<file path="src/rtl/ifd_fetch_unit.sv">
`default_nettype none
// ============================================================================
// Module   : ifd_fetch_unit
// Brief    : Fetch/decode front end. Issues single-outstanding instruction
//            memory reads, presents fetched instructions with NPC and source
//            register addresses, and inserts bubbles for memory wait,
//            load-use hazards and EX-resolved redirects.
// Revision : 1.0 - initial release
// ============================================================================
module ifd_fetch_unit #(
  parameter logic [31:0] RESET_PC = 32'h0000_0000,
  parameter logic [31:0] NOP_INSN = 32'h0000_0013
) (
  input  logic        clk,
  input  logic        rst_n,
  output logic        imem_req,
  output logic [31:0] imem_addr,
  input  logic        imem_rvalid,
  input  logic [31:0] imem_rdata,
  input  logic        ex_redirect,
  input  logic [31:0] ex_target,
  output logic [31:0] IFD_NPC,
  output logic [31:0] IFD_IR,
  output logic [4:0]  IFD_RS1_Addr_In,
  output logic [4:0]  IFD_RS2_Addr_In,
  output logic        stall
);

  localparam logic [6:0] c_OPC_LOAD = 7'b0000011;

  // FETCH: ready to issue; WAIT: one read in flight;
  // HOLD: hazard-delayed instruction parked; DRAIN: squashed read in flight.
  typedef enum logic [1:0] {
    ST_FETCH = 2'd0,
    ST_WAIT  = 2'd1,
    ST_HOLD  = 2'd2,
    ST_DRAIN = 2'd3
  } state_t;

  state_t      r_state;
  state_t      w_state_nxt;
  logic [31:0] r_pc;
  logic [31:0] w_pc_nxt;
  logic [31:0] r_hold_ir;
  logic [31:0] w_hold_nxt;

  logic [31:0] w_pc_inc;
  logic [31:0] w_target;
  logic        w_ex_is_load;
  logic [4:0]  w_ex_rd;
  logic        w_hazard;

  logic        w_present;
  logic [31:0] w_new_ir;
  logic [31:0] w_new_npc;

  assign w_pc_inc = r_pc + 32'd4;
  // Low two bits of the redirect target are ignored so the PC stays aligned.
  assign w_target = ex_target & ~32'd3;

  // The instruction now sitting in IFD_IR is the one executing in EX.
  assign w_ex_is_load = (IFD_IR[6:0] == c_OPC_LOAD);
  assign w_ex_rd      = IFD_IR[11:7];
  // Conservative check: rs fields are compared regardless of the incoming opcode.
  assign w_hazard     = w_ex_is_load && (w_ex_rd != 5'd0) &&
                        ((w_ex_rd == imem_rdata[19:15]) ||
                         (w_ex_rd == imem_rdata[24:20]));

  // State, PC and hold buffer registers.
  always_ff @(posedge clk or negedge rst_n) begin
    if (!rst_n) begin
      r_state   <= ST_FETCH;
      r_pc      <= RESET_PC;
      r_hold_ir <= '0;
    end else begin
      r_state   <= w_state_nxt;
      r_pc      <= w_pc_nxt;
      r_hold_ir <= w_hold_nxt;
    end
  end

  // Next-state, PC update, memory request and presentation decision.
  always_comb begin
    w_state_nxt = r_state;
    w_pc_nxt    = r_pc;
    w_hold_nxt  = r_hold_ir;
    imem_req    = 1'b0;
    imem_addr   = r_pc;
    w_present   = 1'b0;
    w_new_ir    = NOP_INSN;
    w_new_npc   = 32'd0;

    case (r_state)
      ST_FETCH: begin
        if (ex_redirect) begin
          w_pc_nxt = w_target;
        end else begin
          imem_req    = 1'b1;
          imem_addr   = r_pc;
          w_state_nxt = ST_WAIT;
        end
      end

      ST_WAIT: begin
        if (imem_rvalid) begin
          if (ex_redirect) begin
            // Response belongs to the wrong path: drop it.
            w_pc_nxt    = w_target;
            w_state_nxt = ST_FETCH;
          end else if (w_hazard) begin
            // Park the word for one cycle so the load result can be forwarded.
            w_hold_nxt  = imem_rdata;
            w_pc_nxt    = w_pc_inc;
            w_state_nxt = ST_HOLD;
          end else begin
            // Present and immediately chain the next sequential read.
            w_present   = 1'b1;
            w_new_ir    = imem_rdata;
            w_new_npc   = w_pc_inc;
            w_pc_nxt    = w_pc_inc;
            imem_req    = 1'b1;
            imem_addr   = w_pc_inc;
          end
        end else if (ex_redirect) begin
          // The outstanding read must still be absorbed before refetching.
          w_pc_nxt    = w_target;
          w_state_nxt = ST_DRAIN;
        end
      end

      ST_HOLD: begin
        if (ex_redirect) begin
          w_pc_nxt    = w_target;
          w_state_nxt = ST_FETCH;
        end else begin
          // PC was already advanced past the held instruction.
          w_present   = 1'b1;
          w_new_ir    = r_hold_ir;
          w_new_npc   = r_pc;
          imem_req    = 1'b1;
          imem_addr   = r_pc;
          w_state_nxt = ST_WAIT;
        end
      end

      ST_DRAIN: begin
        if (ex_redirect) begin
          w_pc_nxt = w_target;
        end
        if (imem_rvalid) begin
          w_state_nxt = ST_FETCH;
        end
      end

      default: begin
        w_state_nxt = ST_FETCH;
      end
    endcase
  end

  // Output register: a new instruction or a bubble every cycle.
  always_ff @(posedge clk or negedge rst_n) begin
    if (!rst_n) begin
      IFD_IR          <= NOP_INSN;
      IFD_NPC         <= 32'd0;
      IFD_RS1_Addr_In <= 5'd0;
      IFD_RS2_Addr_In <= 5'd0;
      stall           <= 1'b1;
    end else if (w_present) begin
      IFD_IR          <= w_new_ir;
      IFD_NPC         <= w_new_npc;
      IFD_RS1_Addr_In <= w_new_ir[19:15];
      IFD_RS2_Addr_In <= w_new_ir[24:20];
      stall           <= 1'b0;
    end else begin
      IFD_IR          <= NOP_INSN;
      IFD_NPC         <= 32'd0;
      IFD_RS1_Addr_In <= 5'd0;
      IFD_RS2_Addr_In <= 5'd0;
      stall           <= 1'b1;
    end
  end

endmodule
`default_nettype wire

</file>
<file path="config.mk">
export PLATFORM = ihp-sg13g2
export DESIGN_NAME = ifd_fetch_unit
export DESIGN_NICKNAME = d
export VERILOG_FILES = /design/src/rtl/ifd_fetch_unit.sv
export SDC_FILE = /design/constraint.sdc
export NUM_CORES = 1
export LEC_CHECK = 0
export BUFFER_PORTS_ARGS = -buffer_cell sg13g2_buf_1
export CORE_AREA = 18 18 164 167
export DETAILED_ROUTE_END_ITERATION = 6
export DIE_AREA = 0 0 182 185
export GPL_TIMING_DRIVEN = 0
export PLACE_DENSITY_LB_ADDON = 0.12
export SLEW_MARGIN = 20
export SYNTH_ARGS = -nofsm -noshare
export SYNTH_HDL_FRONTEND = slang
export SYNTH_SLANG_ARGS = --single-unit
</file>
<file path="constraint.sdc">
create_clock -name clk -period 2 [get_ports clk]
set_input_delay 0.2 -clock clk [delete_from_list [all_inputs] [get_ports clk]]
set_output_delay 0.2 -clock clk [all_outputs]
set_load 0.005 [all_outputs]
</file>
==> results.sh, run 1 <==
export IMPL_path_class="flip-flop to output pin"
export IMPL_tns_ns=-0.01266
export IMPL_portBuffers=172
export IMPL_powerDensity_mw_per_mm2=463.0
export IMPL_layout_setup_ws_ns=-0.01266
export IMPL_cts_tree="done"
export IMPL_max_vdd_ir_drop_v=0.005756
export IMPL_wl_metal2_um=15590
export IMPL_leakagePower_uw=0.4379
export IMPL_netlist_area_leader_share=0.5238
export IMPL_drtIter0Drc=375
export IMPL_cts_sinks=131
export IMPL_synth_area_sq_mm=0.01225
export IMPL_arrival_ns=1.81
export IMPL_wl_um=29340
export IMPL_track_usage=0.1149
export IMPL_antenna_left=0
export IMPL_maxCapViolCount=0
export IMPL_yosys_top_cells_area="dfrbpq_1 52%, mux2_1 8.3%, o21ai_1 6.9%"
export IMPL_clk_pin_slew_ns=0.02
export IMPL_route_metal4_wl_um=1539
export IMPL_crit_path_max_incr_delay_ns=0.20
export IMPL_maxSlewViolCount=0
export IMPL_die_h_um=185
export IMPL_fin_cells=1044
export IMPL_min_path_type="input port to flip-flop"
export IMPL_dieArea_sq_mm=0.03367
export IMPL_rsz0062_at_grt="yes"
export IMPL_finalCritPeriodShare=1.006
export IMPL_avgRoutedWirePerCell_um=28.10
export IMPL_diodes=0
export IMPL_start_kind="flip-flop"
export IMPL_cp_cell_sequence="buf_2 > nand4_1 > nor3_2 > nand4_1 > buf_4 > buf_8 > nor3_2 > nor2b_2 > xor2_1 > buf_2"
export IMPL_hold_viol_final=0
export IMPL_syn_avg_cell_area_sq_um=17.89
export IMPL_synth_compound_area_frac=0.07315
export IMPL_synth_comb_area_leader="simple AND/OR/NAND/NOR gates"
export IMPL_path_max_fanout=5
export IMPL_finalCriticalPeriod_ns=2.013
export IMPL_placementRows=39
export IMPL_cts_made_buffers=49
export IMPL_root_buffer="buf_8"
export IMPL_viasPerCell=5.836
export IMPL_synth_most_common_cell="dfrbpq_1"
export IMPL_grt_pass1_wl_um=43550
export IMPL_start_util=0.5715
export IMPL_r2r_setup_slack_ns=0.23
export IMPL_ys_types=32
export IMPL_area_delta_synth_final_pct=37.15
export IMPL_syn_inst=685
export IMPL_clk_latency_ns=0.37
export IMPL_cts_path_max_buffers=3
export IMPL_required_ns=1.80
export IMPL_crit_path_top_delay_cell="nand4_1"
export IMPL_status="finished, violations left"
export IMPL_cts_max_level=5
export IMPL_synth_seq_area_share=0.5238
export IMPL_yosys_area_share_simple=0.1494
export IMPL_synth_common_cells="131 x dfrbpq_1, 93 x o21ai_1, 83 x nand2_1, 56 x mux2_1, 47 x inv_1"
export IMPL_fin_skew_ns=0.01147
export IMPL_violations="fanout limit, setup timing"
export IMPL_drcViolationCount=0
export IMPL_grt_max_degree=17
export IMPL_die_width_um=182
export IMPL_coreArea_sq_mm=0.02144
export IMPL_hpwl_um=21250
export IMPL_nWellTaps=0
export IMPL_drive_gt1_frac=0.1628
export IMPL_synth_area_leader_cell="dfrbpq_1"
export IMPL_synthMuxAreaShare=0.08618
export IMPL_grt_overflow_total=0
export IMPL_place_inst=912
export IMPL_setup_viol_count_final=1
export IMPL_slew_headroom=0.8801
export IMPL_route_metal3_wl_um=12210
export IMPL_drv_fanout=1
export IMPL_antenna_found_initial=0
export IMPL_dp_slack_ns=-0.1298
export IMPL_grt_pass1_vias=6103
export IMPL_synth_xor_area_share=0.08411
export IMPL_tightest_slew_ns=0.3006
export IMPL_yosysWarnings=1
export IMPL_firstDrtPassIters=4
export IMPL_holdWs_ns=0.01614
export IMPL_finalNetCount=1111
export IMPL_fmax_mhz=496.9
export IMPL_num_vias=6093
export IMPL_place_congestion=0.5317
export IMPL_ys_ff_latch=131
export IMPL_syn_nets=753
export IMPL_io_pins=176
export IMPL_ys_flop_type="dfrbpq_1"
export IMPL_worst_setup_path_end_kind="output pin"
==> power breakdown <==
group,total [uW],switching (uW),internal (uW)
registers,3760,53.8,3700
logic,684,344,341
clock network,3340,968,2370
total,7780,1370,6420
==> per-layer routing <==
| metal | vias to the layer above | track usage | part of all wire |
|---|---|---|---|
| Metal1 | 3050 | - | - |
| Metal2 | 2817 | 0.2994 | 0.53 |
| Metal3 | 226 | 0.1731 | 0.42 |
| Metal4 | 0 | 0.004103 | 0.052 |
| Metal5 | - | 0 | 0 |
==> final timing paths <==
path	startpoint	to	depth (start not counted)
min in group asynchronous	rst_n	r_pc[3]	2
max in group asynchronous	rst_n	r_hold_ir[12]	5
setup reg to reg	IFD_IR[9]	r_hold_ir[21]	11
setup / recovery	r_pc[19]	imem_addr[30]	10
hold / removal	imem_rdata[9]	IFD_IR[9]	3
hold reg to reg	r_hold_ir[3]	IFD_IR[3]	2
==> area by class of cell <==
class | instances | area, sq um
Inverter | 47 | 255.8
Clock buffer | 49 | 1504
Fill cell | 845 | 4636
Buffer | 58 | 820.1
Timing Repair Buffer | 314 | 2792
Multi-Input combinational cell | 442 | 4973
Sequential cell | 131 | 6443
Clock inverter | 3 | 16.33
==> cell usage in the layout, fill, tap and decap left out, drive strengths merged <==
cell type    count
and4             2
buf            396
xor2            39
nand2           86
a21oi            2
nor3            21
or2              2
dlygate4sd3     25
nor4             7
xnor2           32
nand2b           6
nand3b           1
inv             50
and2            10
o21ai           93
and3             4
nand4            8
a22oi            2
nor2b           16
dfrbpq         131
a21o             1
nand3            9
nor2            43
mux2            58
==> registers in the layout, indices dropped and copies added (netlist names) <==
register	count
r_state	2
IFD_RS1_Addr_In	4
r_pc	32
IFD_RS2_Addr_In	4
IFD_IR	24
stall	1
IFD_NPC	32
r_hold_ir	32
==> through the flow <==
stage / instance area [sq um] / utilization / total power, uW
4_1_cts: 16220 / 0.7567 / 7739
2_1_floorplan: 12250 / - / 4093
3_3_place_gp: 13500 / 0.6297 / 4335
5_1_grt: 16810 / 0.7838 / 8007
3_5_place_dp: 13900 / 0.6483 / 4351
6_report: 16810 / 0.7838 / 7781
==> worst max-delay path: cells and delay by family (launching register included) <==
kind	cells	cell delay, ns
buf+inv	4	0.42
xor+xnor	1	0.12
simple gates	5	0.75
flops	1	0.17
==> cells by family after synthesis <==
kind of cell,after synthesis
mux,58
buf+inv,112
flops,131
simple gates,215
compound gates,98
xor+xnor,71
==> repair_timing <==
action,in CTS,in global routing
gates resized for setup,43,68
setup endpoints to repair,55,55
setup buffers,31,37
pin swaps,19,40
hold buffers,24,1
hold endpoints to repair,24,1
(Power assumes the default switching activity.)
==> inputs of run 2 (changes only) <==
--- a/config.mk
+++ b/config.mk
@@ -6,9 +6,11 @@
 export NUM_CORES = 1
 export LEC_CHECK = 0
 export BUFFER_PORTS_ARGS = -buffer_cell sg13g2_buf_1
-export CORE_AREA = 18 18 164 167
+export CELL_PAD_IN_SITES_DETAIL_PLACEMENT = 0
+export CELL_PAD_IN_SITES_GLOBAL_PLACEMENT = 1
+export CORE_AREA = 18 18 181 184
 export DETAILED_ROUTE_END_ITERATION = 6
-export DIE_AREA = 0 0 182 185
+export DIE_AREA = 0 0 199 202
 export GPL_TIMING_DRIVEN = 0
 export PLACE_DENSITY_LB_ADDON = 0.12
 export SLEW_MARGIN = 20
==> run 2 against run 1 <==
Against the previous run: the flow still finishes with violations (fanout limit, setup timing); clock power hardly changed; hold slack better by 0.0039 ns; sequential share of layout area is 0.80 points lower.
==> results.sh, run 2 (same netlist as run 1, synthesis figures left out) <==
export IMPL_status="finished, violations left"
export IMPL_violations="fanout limit, setup timing"
export IMPL_leakagePower_uw=0.7235
export IMPL_r2r_setup_slack_ns=0.06
export IMPL_fillCellCount=1268
export IMPL_reg_top3="IFD_NPC: 32 flops, r_hold_ir: 32 flops, r_pc: 32 flops"
export IMPL_clk_latency_ns=0.38
export IMPL_placed_cell_area_sq_mm=0.01391
export IMPL_dp_slack_ns=-0.2739
export IMPL_route_metal4_wl_um=818
export IMPL_dieArea_sq_mm=0.04020
export IMPL_drive_gt1_frac=0.1602
export IMPL_start_kind="flip-flop"
export IMPL_fmax_mhz=495.4
export IMPL_grt_pass1_wl_um=44090
export IMPL_maxCapViolCount=0
export IMPL_die_h_um=202
export IMPL_io_pins=176
export IMPL_hold_viol_final=0
export IMPL_antenna_found_initial=0
export IMPL_max_vdd_ir_drop_v=0.007480
export IMPL_crit_path_top_delay_cell="nand4_1"
export IMPL_rsz0062_at_grt="yes"
export IMPL_p_switching_uw=1361
export IMPL_final_common_cell="buf_1"
export IMPL_finalCritPeriodShare=1.009
export IMPL_die_width_um=199
export IMPL_path_max_fanout=6
export IMPL_netSwitchingFraction=0.1747
export IMPL_fin_skew_ns=0.02064
export IMPL_num_vias=6036
export IMPL_hpwl_um=22020
export IMPL_cts_sinks=131
export IMPL_drtIter0Drc=358
export IMPL_coreArea_sq_mm=0.02645
export IMPL_drcViolationCount=0
export IMPL_required_ns=1.80
export IMPL_grt_pass1_vias=6085
export IMPL_route_metal3_wl_um=12420
export IMPL_cp_num_buf_inv=3
export IMPL_cts_made_buffers=49
export IMPL_diodes=0
export IMPL_area_delta_synth_final_pct=40.16
export IMPL_antenna_left=0
export IMPL_tightest_slew_ns=0.2768
export IMPL_combPwrFrac=0.090
export IMPL_cts_tree="done"
export IMPL_finish_instance_area_sq_mm=0.01717
export IMPL_finalNetCount=1153
export IMPL_avgRoutedWirePerCell_um=27.43
export IMPL_p_int_uw=6428
export IMPL_crit_family="simple AND/OR/NAND/NOR gates"
export IMPL_clk_pin_slew_ns=0.03
export IMPL_place_congestion=0.5104
export IMPL_cts_max_level=5
export IMPL_grt_max_degree=17
export IMPL_reg2reg_depth=16
export IMPL_cp_depth=9
export IMPL_finalCriticalPeriod_ns=2.018
export IMPL_power_frac_seq=0.482
export IMPL_rr_endpoint="IFD_NPC[30]"
export IMPL_critPathLaunch="r_pc[18]"
export IMPL_layout_setup_ws_ns=-0.01850
export IMPL_slew_headroom=0.8896
export IMPL_worst_setup_path_end_kind="output pin"
export IMPL_finalPower_uw=7790
export IMPL_grt_overflow_total=0
export IMPL_min_path_type="input port to flip-flop"
export IMPL_pwr_share_clk=0.428
export IMPL_setup_viol_count_final=1
export IMPL_root_buffer="buf_8"
export IMPL_crit_path_end="imem_addr[31]"
export IMPL_viasPerCell=5.558
export IMPL_start_util=0.4633
export IMPL_powerDensity_mw_per_mm2=453.6
export IMPL_maxSlewViolCount=0
export IMPL_cts_path_max_buffers=3
export IMPL_wl_metal2_um=16560
export IMPL_cp_cell_sequence="buf_8 > nand4_1 > nor3_2 > nand4_1 > buf_1 > nor3_2 > nor2b_2 > xor2_1 > buf_2"
export IMPL_firstDrtPassIters=4
export IMPL_layout_common_cells="305 x buf_1, 115 x dfrbpq_1, 93 x o21ai_1"
export IMPL_fin_util=0.6493
export IMPL_track_usage=0.09627
export IMPL_arrival_ns=1.82
export IMPL_portBuffers=172
export IMPL_wl_um=29790
export IMPL_drv_fanout=1
export IMPL_path_class="flip-flop to output pin"
export IMPL_rr_startpoint="r_pc[18]"
export IMPL_nWellTaps=0
export IMPL_placementRows=43
export IMPL_crit_path_max_incr_delay_ns=0.22
==> run 2: cell types whose count changed in the layout (fill, tap and decap cells not counted), moves of 2 or more <==
cell	before	now
buf_8	49	56
nor2_2	13	11
buf_16	24	18
dfrbpq_1	117	115
dlygate4sd3_1	25	43
dfrbpq_2	14	16
buf_1	284	305
nor2_1	30	32
==> run 2: stage by stage <==
| step | std cells | setup TNS (ns) | hold WS, ns |
|---|---|---|---|
| 4_1_cts | 1038 | -0.08194 | 0.0009616 |
| 3_5_place_dp | 914 | -7.562 | 0.2709 |
| 3_3_place_gp | 857 | -200.96 | 0.2674 |
| 5_1_grt | 1086 | -2.405 | 0.003705 |
| 6_report | 1086 | -0.01850 | 0.02002 |
| 2_1_floorplan | 685 | 0 | 0.2606 |
==> run 2: power groups by stage <==
stage          Clock [uW]  Combinational (uW)  Sequential (uW)
2_1_floorplan           0                 329             3760
6_report             3340                 697             3760
5_1_grt              3490                 766             3760
4_1_cts              3360                 648             3750
3_3_place_gp            0                 555             3800
3_5_place_dp            0                 592             3770
==> run 2: final cells by class <==
class | instances | area (sq um) | share of cell area
clock buffers | 49 | 1504 | 0.08759
inverters | 47 | 255.8 | 0.01490
plain buffers | 58 | 751.2 | 0.04374
multi-input cells | 442 | 4975 | 0.2897
repair buffers | 356 | 3224 | 0.1877
clock inverters | 3 | 16.33 | 0.0009509
flip-flops and latches | 131 | 6447 | 0.3754
==> run 2: routing by layer <==
layer	vias up	GRT usage	part of all wire
Metal4	0	0.001290	0.027
Metal2	2751	0.2504	0.56
Metal1	3139	-	-
Metal5	-	0	0
Metal3	146	0.1438	0.42
==> run 2: how the worst min path moves through the flow <==
stage	from	to	slack, ns	cells past startpoint
after floorplan	r_pc[0]	IFD_NPC[0]	0.26	1
after global placement	r_hold_ir[9]	IFD_IR[9]	0.27	2
after detailed placement	r_hold_ir[22]	IFD_RS2_Addr_In[2]	0.27	2
after CTS	imem_rdata[27]	IFD_IR[27]	0.001	3
after global routing	imem_rdata[15]	IFD_RS1_Addr_In[0]	0.004	3
final	ex_target[6]	r_pc[6]	0.02	3
==> run 2: worst reg2reg max path, stage by stage, from the launching register on <==
cell      delay, ns
dfrbpq_2       0.19
buf_8          0.08
nand4_1        0.18
nor3_2         0.16
nand4_1        0.22
buf_4          0.15
nor3_2         0.08
buf_1          0.09
buf_1          0.07
buf_1          0.07
buf_1          0.06
buf_1          0.07
buf_1          0.06
buf_2          0.07
buf_2          0.07
o21ai_1        0.06
mux2_2         0.15
==> run 2: timing repair <==
action,CTS,global route
endpoints found under the hold margin,30,17
setup buffers,48,42
pin swaps,21,29
setup endpoints to repair,74,32
hold buffers,30,13
gates resized for setup,43,72
